===== config.mk =====
export PLATFORM = ihp-sg13g2
export DESIGN_NAME = mem_arbiter_flat
export DESIGN_NICKNAME = d
export VERILOG_FILES = /design/src/rtl/mem_arb_pkg.sv /design/src/rtl/mem_arbiter_if.sv /design/src/rtl/mem_arb_timeout.sv /design/src/rtl/mem_arbiter.sv /design/src/flat_wrapper.sv
export SDC_FILE = /design/constraint.sdc
export NUM_CORES = 1
export LEC_CHECK = 0
export BUFFER_PORTS_ARGS = -buffer_cell sg13g2_buf_1
export CORE_ASPECT_RATIO = 1.25
export CORE_UTILIZATION = 38
export DETAILED_ROUTE_END_ITERATION = 16
export GPL_ROUTABILITY_DRIVEN = 1
export PLACE_DENSITY = 0.74
export SYNTH_ARGS = -nofsm -noshare
export SYNTH_HDL_FRONTEND = slang
export SYNTH_SLANG_ARGS = --single-unit

===== constraint.sdc =====
create_clock -name i_clock -period 1.5 [get_ports i_clock]
set_input_delay 0 -clock i_clock [delete_from_list [all_inputs] [get_ports i_clock]]
set_output_delay 0 -clock i_clock [all_outputs]
set_load 0.01 [all_outputs]

===== src/rtl/mem_arb_pkg.sv =====
// Shared types and helpers for the I/D unified-memory arbiter.
package mem_arb_pkg;

   typedef enum logic [1:0] {
      IDLE   = 2'd0,
      BUSY_I = 2'd1,
      BUSY_D = 2'd2,
      RESP   = 2'd3
   } state_e;

   typedef enum logic {
      OWN_I = 1'b0,
      OWN_D = 1'b1
   } owner_e;

   localparam int DATA_W_DEF = 32;
   localparam int STRB_W     = DATA_W_DEF / 8;

   function automatic int strb_width(input int data_w);
      return data_w / 8;
   endfunction

endpackage


===== src/rtl/mem_arbiter_if.sv =====
// CPU-side (I and D requesters) and memory-side signals of the arbiter.
interface mem_arbiter_if
   import mem_arb_pkg::*;
#(
   parameter int ADDR_W = 32,
   parameter int DATA_W = 32
);
   localparam int SW = strb_width(DATA_W);

   logic              i_ireq;
   logic [ADDR_W-1:0] i_iaddr;
   logic [DATA_W-1:0] o_irdata;
   logic              o_iack;
   logic              i_dreq;
   logic [ADDR_W-1:0] i_daddr;
   logic              i_dwe;
   logic [DATA_W-1:0] i_dwdata;
   logic [SW-1:0]     i_dwstrb;
   logic [DATA_W-1:0] o_drdata;
   logic              o_dack;
   logic              o_err;
   logic              o_mem_req;
   logic [ADDR_W-1:0] o_mem_addr;
   logic              o_mem_we;
   logic [DATA_W-1:0] o_mem_wdata;
   logic [SW-1:0]     o_mem_wstrb;
   logic              i_mem_ack;
   logic [DATA_W-1:0] i_mem_rdata;

   modport slave (
      input  i_ireq, i_iaddr, i_dreq, i_daddr, i_dwe, i_dwdata, i_dwstrb,
      input  i_mem_ack, i_mem_rdata,
      output o_irdata, o_iack, o_drdata, o_dack, o_err,
      output o_mem_req, o_mem_addr, o_mem_we, o_mem_wdata, o_mem_wstrb
   );

   modport master (
      output i_ireq, i_iaddr, i_dreq, i_daddr, i_dwe, i_dwdata, i_dwstrb,
      output i_mem_ack, i_mem_rdata,
      input  o_irdata, o_iack, o_drdata, o_dack, o_err,
      input  o_mem_req, o_mem_addr, o_mem_we, o_mem_wdata, o_mem_wstrb
   );

endinterface


===== src/rtl/mem_arb_timeout.sv =====
// Access watchdog: counts busy cycles and flags the last allowed one.
// TIMEOUT = 0 removes the counter and ties expired low.
module mem_arb_timeout #(
   parameter int TIMEOUT = 255
) (
   input  logic clk,
   input  logic rst,
   input  logic clear,
   input  logic enable,
   output logic expired
);

   generate
      if (TIMEOUT == 0) begin : g_off
         assign expired = 1'b0;
      end else begin : g_on
         localparam int CNT_W = (TIMEOUT > 1) ? $clog2(TIMEOUT) : 1;
         localparam logic [CNT_W-1:0] LAST = CNT_W'(TIMEOUT - 1);

         logic [CNT_W-1:0] count_r;

         // Busy-cycle counter, parked at LAST until cleared.
         always_ff @(posedge clk) begin
            if (rst || clear) begin
               count_r <= '0;
            end else if (enable && (count_r != LAST)) begin
               count_r <= count_r + CNT_W'(1);
            end else begin
               count_r <= count_r;
            end
         end

         assign expired = enable && (count_r == LAST);
      end
   endgenerate

endmodule


===== src/rtl/mem_arbiter.sv =====
// Arbitrates instruction fetch (I) and load/store (D) onto one multi-cycle
// memory port. Define MEM_ARB_RR_EN for round-robin instead of D-over-I.
module mem_arbiter
   import mem_arb_pkg::*;
#(
   parameter int ADDR_W  = 32,
   parameter int DATA_W  = 32,
   parameter int TIMEOUT = 255
) (
   input logic          i_clock,
   input logic          i_reset,
   mem_arbiter_if.slave bus
);

   localparam int SW = strb_width(DATA_W);

   logic [1:0]        state_r;
   logic              mem_req_r;
   logic [ADDR_W-1:0] mem_addr_r;
   logic              mem_we_r;
   logic [DATA_W-1:0] mem_wdata_r;
   logic [SW-1:0]     mem_wstrb_r;
   logic [DATA_W-1:0] irdata_r;
   logic [DATA_W-1:0] drdata_r;
   logic              iack_r;
   logic              dack_r;
   logic              err_r;
   logic              busy_s;
   logic              expired_s;
   logic              any_req_s;
   owner_e            winner_s;

   assign busy_s    = (state_r == BUSY_I) || (state_r == BUSY_D);
   assign any_req_s = bus.i_ireq || bus.i_dreq;

   mem_arb_timeout #(
      .TIMEOUT (TIMEOUT)
   ) u_timeout (
      .clk     (i_clock),
      .rst     (i_reset),
      .clear   (!busy_s),
      .enable  (busy_s),
      .expired (expired_s)
   );

`ifdef MEM_ARB_RR_EN
   owner_e last_grant_r;

   // Winner selection: on a tie, the requester not served last time.
   always_comb begin
      winner_s = OWN_I;
      if (bus.i_ireq && bus.i_dreq) begin
         winner_s = (last_grant_r == OWN_I) ? OWN_D : OWN_I;
      end else if (bus.i_dreq) begin
         winner_s = OWN_D;
      end else begin
         winner_s = OWN_I;
      end
   end

   // Most recent grant, updated whenever IDLE issues an access.
   always_ff @(posedge i_clock) begin
      if (i_reset) begin
         last_grant_r <= OWN_I;
      end else if ((state_r == IDLE) && any_req_s) begin
         last_grant_r <= winner_s;
      end else begin
         last_grant_r <= last_grant_r;
      end
   end
`else
   // Winner selection: D always beats I.
   always_comb begin
      winner_s = OWN_I;
      if (bus.i_dreq) begin
         winner_s = OWN_D;
      end else begin
         winner_s = OWN_I;
      end
   end
`endif

   // Access FSM with registered memory request and requester responses.
   always_ff @(posedge i_clock) begin
      if (i_reset) begin
         state_r     <= IDLE;
         mem_req_r   <= 1'b0;
         mem_addr_r  <= '0;
         mem_we_r    <= 1'b0;
         mem_wdata_r <= '0;
         mem_wstrb_r <= '0;
         irdata_r    <= '0;
         drdata_r    <= '0;
         iack_r      <= 1'b0;
         dack_r      <= 1'b0;
         err_r       <= 1'b0;
      end else begin
         case (state_r)
            IDLE: begin
               if (any_req_s) begin
                  mem_req_r <= 1'b1;
                  if (winner_s == OWN_D) begin
                     mem_addr_r  <= bus.i_daddr;
                     mem_we_r    <= bus.i_dwe;
                     mem_wdata_r <= bus.i_dwdata;
                     mem_wstrb_r <= bus.i_dwstrb;
                     state_r     <= BUSY_D;
                  end else begin
                     mem_addr_r  <= bus.i_iaddr;
                     mem_we_r    <= 1'b0;
                     mem_wdata_r <= '0;
                     mem_wstrb_r <= '0;
                     state_r     <= BUSY_I;
                  end
               end else begin
                  mem_req_r <= 1'b0;
               end
            end
            BUSY_I, BUSY_D: begin
               // An ack in the expiry cycle still counts as success.
               if (bus.i_mem_ack || expired_s) begin
                  mem_req_r <= 1'b0;
                  err_r     <= !bus.i_mem_ack;
                  state_r   <= RESP;
                  if (state_r == BUSY_I) begin
                     iack_r   <= 1'b1;
                     irdata_r <= bus.i_mem_ack ? bus.i_mem_rdata : '0;
                  end else begin
                     dack_r   <= 1'b1;
                     drdata_r <= (bus.i_mem_ack && !mem_we_r) ? bus.i_mem_rdata : '0;
                  end
               end else begin
                  mem_req_r <= 1'b1;
               end
            end
            RESP: begin
               iack_r  <= 1'b0;
               dack_r  <= 1'b0;
               err_r   <= 1'b0;
               state_r <= IDLE;
            end
            default: begin
               mem_req_r <= 1'b0;
               iack_r    <= 1'b0;
               dack_r    <= 1'b0;
               err_r     <= 1'b0;
               state_r   <= IDLE;
            end
         endcase
      end
   end

   assign bus.o_mem_req   = mem_req_r;
   assign bus.o_mem_addr  = mem_addr_r;
   assign bus.o_mem_we    = mem_we_r;
   assign bus.o_mem_wdata = mem_wdata_r;
   assign bus.o_mem_wstrb = mem_wstrb_r;
   assign bus.o_irdata    = irdata_r;
   assign bus.o_iack      = iack_r;
   assign bus.o_drdata    = drdata_r;
   assign bus.o_dack      = dack_r;
   assign bus.o_err       = err_r;

endmodule


===== src/flat_wrapper.sv =====
// flat-port wrapper written by rule: the top's interface ports become plain ports
module mem_arbiter_flat import mem_arb_pkg::*;
#(
   parameter int ADDR_W  = 32,
   parameter int DATA_W  = 32,
   parameter int TIMEOUT = 255
)
  (i_clock, i_reset, bus_i_ireq, bus_i_iaddr, bus_i_dreq, bus_i_daddr, bus_i_dwe, bus_i_dwdata, bus_i_dwstrb, bus_i_mem_ack, bus_i_mem_rdata, bus_o_irdata, bus_o_iack, bus_o_drdata, bus_o_dack, bus_o_err, bus_o_mem_req, bus_o_mem_addr, bus_o_mem_we, bus_o_mem_wdata, bus_o_mem_wstrb);
  mem_arbiter_if #(.ADDR_W(ADDR_W), .DATA_W(DATA_W)) bus_i ();
  input logic i_clock;
  input logic i_reset;
  input wire logic [$bits(bus_i.i_ireq)-1:0] bus_i_ireq;
  input wire logic [$bits(bus_i.i_iaddr)-1:0] bus_i_iaddr;
  input wire logic [$bits(bus_i.i_dreq)-1:0] bus_i_dreq;
  input wire logic [$bits(bus_i.i_daddr)-1:0] bus_i_daddr;
  input wire logic [$bits(bus_i.i_dwe)-1:0] bus_i_dwe;
  input wire logic [$bits(bus_i.i_dwdata)-1:0] bus_i_dwdata;
  input wire logic [$bits(bus_i.i_dwstrb)-1:0] bus_i_dwstrb;
  input wire logic [$bits(bus_i.i_mem_ack)-1:0] bus_i_mem_ack;
  input wire logic [$bits(bus_i.i_mem_rdata)-1:0] bus_i_mem_rdata;
  output wire logic [$bits(bus_i.o_irdata)-1:0] bus_o_irdata;
  output wire logic [$bits(bus_i.o_iack)-1:0] bus_o_iack;
  output wire logic [$bits(bus_i.o_drdata)-1:0] bus_o_drdata;
  output wire logic [$bits(bus_i.o_dack)-1:0] bus_o_dack;
  output wire logic [$bits(bus_i.o_err)-1:0] bus_o_err;
  output wire logic [$bits(bus_i.o_mem_req)-1:0] bus_o_mem_req;
  output wire logic [$bits(bus_i.o_mem_addr)-1:0] bus_o_mem_addr;
  output wire logic [$bits(bus_i.o_mem_we)-1:0] bus_o_mem_we;
  output wire logic [$bits(bus_i.o_mem_wdata)-1:0] bus_o_mem_wdata;
  output wire logic [$bits(bus_i.o_mem_wstrb)-1:0] bus_o_mem_wstrb;
  assign bus_i.i_ireq = bus_i_ireq;
  assign bus_i.i_iaddr = bus_i_iaddr;
  assign bus_i.i_dreq = bus_i_dreq;
  assign bus_i.i_daddr = bus_i_daddr;
  assign bus_i.i_dwe = bus_i_dwe;
  assign bus_i.i_dwdata = bus_i_dwdata;
  assign bus_i.i_dwstrb = bus_i_dwstrb;
  assign bus_i.i_mem_ack = bus_i_mem_ack;
  assign bus_i.i_mem_rdata = bus_i_mem_rdata;
  assign bus_o_irdata = bus_i.o_irdata;
  assign bus_o_iack = bus_i.o_iack;
  assign bus_o_drdata = bus_i.o_drdata;
  assign bus_o_dack = bus_i.o_dack;
  assign bus_o_err = bus_i.o_err;
  assign bus_o_mem_req = bus_i.o_mem_req;
  assign bus_o_mem_addr = bus_i.o_mem_addr;
  assign bus_o_mem_we = bus_i.o_mem_we;
  assign bus_o_mem_wdata = bus_i.o_mem_wdata;
  assign bus_o_mem_wstrb = bus_i.o_mem_wstrb;
  mem_arbiter #(.ADDR_W(ADDR_W), .DATA_W(DATA_W), .TIMEOUT(TIMEOUT)) u_core (.i_clock(i_clock), .i_reset(i_reset), .bus(bus_i));
endmodule

==> impl_metrics.env, run 1 <==
export IMPL_tns_ns=0
export IMPL_finalHoldViolCount=0
export IMPL_crit_fanout=8
export IMPL_drv_fanout=1
export IMPL_slowest_delay_ns=0.39
export IMPL_hpwl_microns=22700
export IMPL_crit_path_end_kind="flip-flop"
export IMPL_cts_setup_buffers=0
export IMPL_pwr_share_comb=0.104
export IMPL_drc=0
export IMPL_dr_pass1_iters=4
export IMPL_cts_buffers=49
export IMPL_cts_tree="built"
export IMPL_final_nets=1431
export IMPL_cts_root_buf="buf_8"
export IMPL_grt_pass1_vias=7249
export IMPL_start_util=0.385
export IMPL_syn_avg_cell_area_sq_um=18.0
export IMPL_pin_count=275
export IMPL_min_path_type="primary input to flip-flop"
export IMPL_metal3_wirelength_microns=15000
export IMPL_ys_ff_latch=147
export IMPL_clock_latency_ns=0.37
export IMPL_die_height_microns=234
export IMPL_fin_crit_sh=0.976
export IMPL_internal_power_mw=9.39
export IMPL_p_sw_frac=0.187
export IMPL_maxSlewViolCount=0
export IMPL_vias_per_cell=5.37
export IMPL_drt_initial_drc_count=485
export IMPL_syn_area_sq_um=12000
export IMPL_htree_levels=5
export IMPL_area_growth_pct=58.1
export IMPL_arrival_ns=1.71
export IMPL_drive_above_1_share=0.0567
export IMPL_crit_chain="dlygate4sd3_1, buf_1, buf_2, buf_1, mux2_1, dlygate4sd3_1, nor2_1, nor3_1"
export IMPL_grt_overflow=0
export IMPL_yosys_cell_types_count=31
export IMPL_worst_setup_path_type="primary input to flip-flop"
export IMPL_seqPwrFrac=0.498
export IMPL_critical_path_buf_inv_count=5
export IMPL_tap_cells=0
export IMPL_layout_commonest_cell="buf_1"
export IMPL_ys_seq_area_frac=0.601
export IMPL_wl_metal2_microns=18200
export IMPL_clkPwrFrac=0.399
export IMPL_post_drt_wl_per_cell_microns=27.1
export IMPL_antenna_found_initial=0
export IMPL_grt_max_degree=17
export IMPL_yosys_warnings=1
export IMPL_antenna_cells=0
export IMPL_cap_violations=0
export IMPL_placed_area_sq_um=15100
export IMPL_design_area_sq_um=18900
export IMPL_power_density_nw_per_um2=610
export IMPL_switchingPower_mw=2.15
export IMPL_leakagePower_nw=925
export IMPL_vdd_drop_max_uv=8220
export IMPL_clkTransAtPathRegs_ns=0.03
export IMPL_relSlewSlack=0.822
export IMPL_vias=7004
export IMPL_layout_min_cycle_time_ns=1.46
export IMPL_cpLargestDelayFamily="buffers and inverters"
export IMPL_fp_coreArea_sq_um=31100
export IMPL_crit_path_top_delay_cell="dlygate4sd3_1"
export IMPL_row_count=52
export IMPL_cts_sinks=147
export IMPL_grt_pass1_wl_microns=52900
export IMPL_die_area_sq_um=45300
export IMPL_cts_max_path_buffers=3
export IMPL_setup_violations_final=0
export IMPL_status="finished with violations"
export IMPL_cp_required_ns=1.75
export IMPL_die_w_microns=194
export IMPL_rsz0062_at_grt="false"
export IMPL_wl_metal4_microns=2250
export IMPL_layout_common_cells="332 x buf_1, 147 x dfrbpq_1, 147 x tiehi"
export IMPL_routed_wl_microns=35400
export IMPL_violations="fanout limit"
export IMPL_clock_skew_ns=0.00670
export IMPL_critPathLaunchType="primary input"
export IMPL_io_buffers=274
export IMPL_syn_inst=665
export IMPL_gp_congestion=0.604
export IMPL_ant_nets=0
export IMPL_fmax_mhz=683
export IMPL_track_usage=0.103
export IMPL_worst_slew_pin_slew_ns=0.446
## synth_stat cells
| cell | number | area, sq um |
|---|---|---|
| and2_1 | 3 | 27.2 |
| a22oi_1 | 37 | 401 |
| or2_1 | 1 | 9.07 |
| buf_2 | 15 | 136 |
| a221oi_1 | 5 | 72.6 |
| and3_1 | 1 | 12.7 |
| nand3_1 | 2 | 18.1 |
| nor2_1 | 109 | 791 |
| nand4_1 | 3 | 32.7 |
| a21o_1 | 2 | 25.4 |
| nand2b_1 | 2 | 18.1 |
| buf_1 | 30 | 218 |
| nor3_2 | 1 | 16.3 |
| nor2_2 | 1 | 10.9 |
| tiehi | 1 | 7.26 |
| nor2b_2 | 1 | 12.7 |
| a21oi_1 | 3 | 27.2 |
| and4_2 | 1 | 16.3 |
| nand2_1 | 132 | 958 |
| a21oi_2 | 2 | 29.0 |
| nand2b_2 | 2 | 29.0 |
| buf_8 | 7 | 165 |
| buf_4 | 4 | 58.1 |
| nor3_1 | 35 | 318 |
| o21ai_1 | 72 | 653 |
| and4_1 | 1 | 14.5 |
| dfrbpq_1 | 147 | 7200 |
| xor2_1 | 3 | 43.5 |
| xnor2_1 | 3 | 43.5 |
| inv_1 | 7 | 38.1 |
| mux2_1 | 32 | 581 |
## kinds of logic (layout without fill, tap and decap cells)
| group | Yosys count | in the layout | synth area share |
|---|---|---|---|
| AOI/OAI and AO/OA | 121 | 121 | 0.101 |
| muxes | 32 | 32 | 0.0484 |
| DFF | 147 | 147 | 0.601 |
| buffers and inverters | 63 | 556 | 0.0513 |
| xor gates and xnor gates | 6 | 6 | 0.00727 |
| and+or+nand+nor | 295 | 295 | 0.191 |
| other | 1 | 147 | 0.000606 |
## final cells by class
type | count | area (sq um)
clock buffer | 49 | 1500
clock inverter | 13 | 70.8
fill | 1493 | 12200
inverter | 7 | 38.1
multi-input combinational | 454 | 4160
sequential | 147 | 7200
tie | 147 | 1070
timing repair buffer | 487 | 4900
## worst min-delay path, delay by kind of cell
family	cells	cell delay, ns
buf+inv	2	0.44
compound gates	1	0.04
simple gates	1	0.04
## registers in the layout (all words and copies together), names as in the netlist
name,flops
u_core.bus.o_dack,1
u_core.bus.o_drdata,32
u_core.bus.o_err,1
u_core.bus.o_iack,1
u_core.bus.o_irdata,32
u_core.bus.o_mem_addr,32
u_core.bus.o_mem_req,1
u_core.bus.o_mem_wdata,32
u_core.bus.o_mem_we,1
u_core.bus.o_mem_wstrb,4
u_core.state_r,2
u_core.u_timeout.g_on.count_r,8
## repair_timing
item | 4_1_cts | 5_1_grt
hold buffers | 138 | 0
setup endpoints to repair | 0 | 28
hold endpoints to repair | 139 | 0
gates resized for setup | 0 | 2
## metal layers
| layer | vias up | GRT usage | share of wire |
|---|---|---|---|
| Metal5 | - | 0 | 0.00031 |
| Metal3 | 283 | 0.155 | 0.42 |
| Metal1 | 3477 | - | - |
| Metal4 | 2 | 0.0104 | 0.063 |
| Metal2 | 3242 | 0.258 | 0.51 |
## final timing paths
| check | startpoint | slack (ns) | cells past startpoint | to |
|---|---|---|---|---|
| min | bus_i_mem_rdata[24] | 0.18 | 4 | u_core.bus.o_drdata[24] |
| min reg2reg | u_core.bus.o_drdata[1] | 0.29 | 2 | u_core.bus.o_drdata[1] |
| max | bus_i_dreq | 0.04 | 8 | u_core.bus.o_mem_addr[22] |
| max reg2reg | u_core.u_timeout.g_on.count_r[3] | 0.12 | 6 | u_core.bus.o_drdata[3] |
## metrics by stage
step / worst slack, ns / utilization / power [mW] / hold slack, ns / cells
final: 0.0355 / 0.608 / 11.5 / 0.181 / 1304
after global placement: 0.157 / 0.485 / 6.64 / 0.171 / 1104
after detailed placement: 0.107 / 0.485 / 6.66 / 0.171 / 1104
after floorplan: 0.415 / - / 6.28 / 0.0956 / 811
after CTS: 0.0238 / 0.608 / 11.5 / 0.149 / 1304
after global routing: 0.00954 / 0.608 / 11.9 / 0.160 / 1304
## power groups by stage
stage               clock (mW)  sequential, mW  combinational, mW
CTS                       4.63            5.74               1.12
finish                    4.60            5.75               1.20
global route              4.84            5.76               1.30
global placement             0            5.78              0.865
floorplan                    0            5.81              0.469
detailed placement           0            5.78              0.878
Power figures use the tool's default switching activity.
==> inputs of run 2 (changes only) <==
Settings changed: ABC_AREA set to 1, PLACE_DENSITY 0.74 to 0.73.
==> impl_metrics.env, run 2 <==
export IMPL_violations="fanout limit"
export IMPL_synth_compound_area_frac=0.183
export IMPL_vias=7311
export IMPL_grt_pass1_wl_microns=53600
export IMPL_internal_power_mw=9.71
export IMPL_gp_congestion=0.618
export IMPL_fmax_mhz=762
export IMPL_place_ws_ns=0.133
export IMPL_crit_fanout=8
export IMPL_clkTransAtPathRegs_ns=0.02
export IMPL_clkPwrFrac=0.374
export IMPL_vias_per_cell=5.45
export IMPL_setup_violations_final=0
export IMPL_die_area_sq_um=47300
export IMPL_row_count=53
export IMPL_hpwl_microns=24600
export IMPL_wl_metal4_microns=1860
export IMPL_cts_sinks=147
export IMPL_ant_nets=0
export IMPL_pin_count=275
export IMPL_layout_min_cycle_time_ns=1.31
export IMPL_start_util=0.387
export IMPL_layout_common_cells="355 x buf_1, 147 x dfrbpq_1, 147 x tiehi"
export IMPL_cts_buffers=49
export IMPL_drt_initial_drc_count=421
export IMPL_synthMuxAreaShare=0
export IMPL_syn_area_sq_um=12600
export IMPL_dr_pass1_iters=5
export IMPL_wl_metal2_microns=17200
export IMPL_drv_fanout=1
export IMPL_min_path_type="primary input to flip-flop"
export IMPL_ys_seq_area_frac=0.570
export IMPL_worst_hold_slack_ns=0.0550
export IMPL_syn_avg_cell_area_sq_um=18.3
export IMPL_final_nets=1469
export IMPL_yosys_area_top_type="dfrbpq_1"
export IMPL_die_height_microns=239
export IMPL_tap_cells=0
export IMPL_track_usage=0.0983
export IMPL_p_sw_frac=0.206
export IMPL_clock_skew_ns=0.00897
export IMPL_critPathLaunchType="flip-flop"
export IMPL_yosys_cell_types_count=23
export IMPL_synth_comb_area_leader="simple AND/OR/NAND/NOR gates"
export IMPL_power_density_nw_per_um2=626
export IMPL_relSlewSlack=0.897
export IMPL_timing_final_ws_setup_ns=0.187
export IMPL_worst_slew_pin_slew_ns=0.258
export IMPL_vdd_drop_max_uv=9550
export IMPL_post_drt_wl_per_cell_microns=25.9
export IMPL_synth_top_cells_by_area="dfrbpq_1 57%, a21oi_2 7.0%, nand2_2 5.9%, a21oi_1 5.7%, a22oi_1 3.2%"
export IMPL_rsz0062_at_grt="false"
export IMPL_io_buffers=274
export IMPL_syn_inst=691
export IMPL_worst_setup_path_type="flip-flop to flip-flop"
export IMPL_clock_latency_ns=0.37
export IMPL_arrival_ns=1.56
export IMPL_finalHoldViolCount=0
export IMPL_status="finished with violations"
export IMPL_final_util=0.599
export IMPL_fin_crit_sh=0.875
export IMPL_area_growth_pct=54.8
export IMPL_drc=0
export IMPL_die_w_microns=198
export IMPL_seqPwrFrac=0.490
export IMPL_total_power_mw=12.2
export IMPL_cts_tree="built"
export IMPL_crit_path_end_kind="flip-flop"
export IMPL_yosys_warnings=1
export IMPL_layout_commonest_cell="buf_1"
export IMPL_synth_top_area_share=0.570
export IMPL_cp_required_ns=1.74
export IMPL_switchingPower_mw=2.53
export IMPL_pwr_share_comb=0.137
export IMPL_ys_ff_latch=147
export IMPL_synth_ff_type="dfrbpq_1"
export IMPL_synth_simple_area_share=0.187
export IMPL_htree_levels=5
export IMPL_maxSlewViolCount=0
export IMPL_synth_common_cells="147 x dfrbpq_1, 79 x a21oi_1, 68 x nand2_2, 61 x a21oi_2, 50 x nor2_1"
export IMPL_grt_max_degree=17
export IMPL_fp_coreArea_sq_um=32600
export IMPL_grt_overflow=0
export IMPL_antenna_cells=0
export IMPL_cap_violations=0
export IMPL_synth_xor_area_frac=0.00115
export IMPL_cts_max_path_buffers=3
export IMPL_antenna_found_initial=0
export IMPL_drive_above_1_share=0.150
export IMPL_tns_ns=0
export IMPL_cts_root_buf="buf_8"
export IMPL_routed_wl_microns=34800
export IMPL_yosys_cell_count_top_type="dfrbpq_1"
export IMPL_metal3_wirelength_microns=15700
export IMPL_leakagePower_nw=986
export IMPL_grt_pass1_vias=7482
==> run 2: repair_timing <==
item                                    4_1_cts  5_1_grt
hold buffers                                135        0
resized for setup                             0        1
hold endpoints to repair                    135        0
setup buffers                                 0        0
endpoints found under the setup margin        0        2
==> run 2: power groups by stage <==
stage | combinational [mW] | clock (mW) | sequential, mW
6_report | 1.67 | 4.57 | 5.99
5_1_grt | 1.83 | 4.84 | 6.02
3_3_place_gp | 1.36 | 0 | 6.02
3_5_place_dp | 1.38 | 0 | 6.03
4_1_cts | 1.62 | 4.63 | 5.99
2_1_floorplan | 0.813 | 0 | 6.07
==> run 2: routing by layer <==
layer / track usage / share of wire
Metal2: 0.244 / 0.50
Metal3: 0.153 / 0.45
Metal4: 0.00496 / 0.053
Metal5: 0 / 0.0015
==> run 2: layout make-up <==
type / count / area (sq um)
clock inverters: 13 / 70.8
repair buffers: 502 / 4890
multi-input cells: 465 / 4690
clock buffers: 49 / 1500
fillers: 1555 / 13100
tie cells: 147 / 1070
inverters: 19 / 120
flip-flops and latches: 147 / 7200
==> run 2: stage by stage <==
stage                     cell area, sq um  instances
final                                19500       1342
after CTS                            19500       1342
after detailed placement             15800       1145
after global routing                 19500       1342
after floorplan                      13700        837
after global placement               15800       1144
==> run 2: cells by family after synthesis <==
family | Yosys count
xor gates and xnor gates | 1
DFF | 147
and+or+nand+nor | 253
other | 1
buffers and inverters | 78
AOI/OAI and AO/OA | 211
==> run 2: final timing paths <==
check	from	end	slack [ns]	depth (start not counted)
setup / recovery	u_core.state_r[1]	u_core.bus.o_mem_addr[21]	0.19	7
hold / removal	bus_i_dreq	u_core.state_r[0]	0.05	4
setup reg to reg	u_core.state_r[1]	u_core.bus.o_mem_addr[21]	0.19	7
hold reg to reg	u_core.bus.o_iack	u_core.bus.o_iack	0.29	2
==> run 2: critical path, stage by stage (launching register included) <==
cell and delay (ns):
dfrbpq_1 0.23, nor2_2 0.11, inv_2 0.07, a21oi_2 0.18
buf_1 0.21, buf_1 0.20, buf_1 0.13, a21oi_1 0.07
==> inputs of run 3 (changes only) <==
Settings changed: GPL_TIMING_DRIVEN set to 0.
==> impl_metrics.env, run 3 (synthesis results as in run 2) <==
export IMPL_track_usage=0.107
export IMPL_ant_nets=0
export IMPL_row_count=53
export IMPL_worst_setup_path_type="primary input to flip-flop"
export IMPL_hpwl_microns=27300
export IMPL_drv_fanout=1
export IMPL_power_density_nw_per_um2=625
export IMPL_pin_count=275
export IMPL_place_ws_ns=0.00985
export IMPL_start_util=0.387
export IMPL_drt_initial_drc_count=459
export IMPL_leakagePower_nw=960
export IMPL_layout_min_cycle_time_ns=1.45
export IMPL_fp_coreArea_sq_um=32600
export IMPL_grt_overflow=0
export IMPL_crit_path_top_delay_cell="dlygate4sd3_1"
export IMPL_status="finished with violations"
export IMPL_io_buffers=273
export IMPL_violations="fanout limit"
export IMPL_tap_cells=0
export IMPL_drive_above_1_share=0.161
export IMPL_clock_latency_ns=0.37
export IMPL_fmax_mhz=688
export IMPL_die_area_sq_um=47300
export IMPL_cts_root_buf="buf_8"
export IMPL_clock_skew_ns=0.00701
export IMPL_area_growth_pct=57.6
export IMPL_routed_wl_microns=38800
export IMPL_vias=7537
export IMPL_timing_final_ws_setup_ns=0.0475
export IMPL_crit_path_end_kind="flip-flop"
export IMPL_layout_common_cells="358 x buf_1, 147 x dfrbpq_1, 147 x tiehi"
export IMPL_grt_pass1_wl_microns=57600
export IMPL_worst_hold_slack_ns=0.0280
export IMPL_critical_path_buf_inv_count=7
export IMPL_cts_buffers=49
export IMPL_die_height_microns=239
export IMPL_total_power_mw=12.4
export IMPL_crit_top_cell="buf_1"
export IMPL_vias_per_cell=5.52
export IMPL_clkTransAtPathRegs_ns=0.03
export IMPL_gp_congestion=0.621
export IMPL_antenna_found_initial=0
export IMPL_cts_sinks=147
export IMPL_cp_required_ns=1.74
export IMPL_cap_violations=0
export IMPL_maxSlewViolCount=0
export IMPL_layout_commonest_cell="buf_1"
export IMPL_fin_crit_sh=0.968
export IMPL_grt_pass1_vias=7844
export IMPL_final_nets=1493
export IMPL_dr_pass1_iters=5
export IMPL_cts_max_path_buffers=3
export IMPL_rsz0062_at_grt="false"
export IMPL_slowest_delay_ns=0.40
export IMPL_die_w_microns=198
export IMPL_finalHoldViolCount=0
export IMPL_worst_slew_pin_slew_ns=0.309
export IMPL_vdd_drop_max_uv=14400
export IMPL_cpLargestDelayFamily="buffers and inverters"
export IMPL_htree_levels=5
export IMPL_tns_ns=0
export IMPL_relSlewSlack=0.877
export IMPL_min_path_type="primary input to flip-flop"
export IMPL_post_drt_wl_per_cell_microns=28.4
export IMPL_crit_chain="dlygate4sd3_1, buf_1, buf_1, buf_2, buf_1, buf_1, nor2b_1, a21oi_1, dlygate4sd3_1, a21oi_1"
export IMPL_critPathLaunchType="primary input"
export IMPL_crit_fanout=8
export IMPL_drc=0
export IMPL_arrival_ns=1.70
export IMPL_antenna_cells=0
export IMPL_setup_violations_final=0
export IMPL_cts_tree="built"
export IMPL_grt_max_degree=17
-- run 3: worst paths after layout --
path | start | to | slack (ns) | cells past startpoint
worst min-delay path | bus_i_ireq | u_core.state_r[1] | 0.03 | 5
worst min register to register | u_core.bus.o_iack | u_core.bus.o_iack | 0.29 | 2
worst max-delay path | bus_i_dreq | u_core.bus.o_mem_addr[24] | 0.05 | 10
worst max register to register | u_core.state_r[0] | u_core.bus.o_drdata[12] | 0.11 | 9
-- run 3: per-layer routing --
metal   up-vias  GRT usage  wire (microns)
Metal4        2    0.00689            2310
Metal2     3461      0.271           19800
Metal5        -          0               4
Metal3      346      0.163           16700
Metal1     3728          -               -
-- run 3: cell type report --
class,count,area (sq um)
fill,1601,12700
sequential,147,7200
multi-input combinational,465,4680
timing repair buffer,467,4640
clock buffer,49,1500
tie,147,1070
buffer,59,613
inverter,19,120
clock inverter,13,70.8
-- run 3: tightest hold or removal path: cells and delay by family --
kind,cells,cell delay [ns]
buffers and inverters,2,0.10
and+or+nand+nor,2,0.20
AOI/OAI and AO/OA,1,0.05
-- run 3: per-stage QoR --
step           utilization  instances  area, sq um
2_1_floorplan            -        837        13700
3_3_place_gp         0.481       1110        15700
3_5_place_dp         0.494       1168        16100
4_1_cts              0.610       1366        19900
5_1_grt              0.611       1366        19900
6_report             0.611       1366        19900
-- run 3: what timing repair did --
item / 4_1_cts / 5_1_grt
setup endpoints to repair: 1 / 46
setup buffers: 0 / 0
hold endpoints to repair: 144 / 0
hold buffers: 136 / 0
gates resized for setup: 1 / 9
-- run 3: power by group --
part | total [mW] | switching, mW | internal, mW
Clock | 4.59 | 1.41 | 3.19
Sequential | 5.99 | 0.165 | 5.83
Combinational | 1.85 | 1.06 | 0.795
Total | 12.4 | 2.63 | 9.81
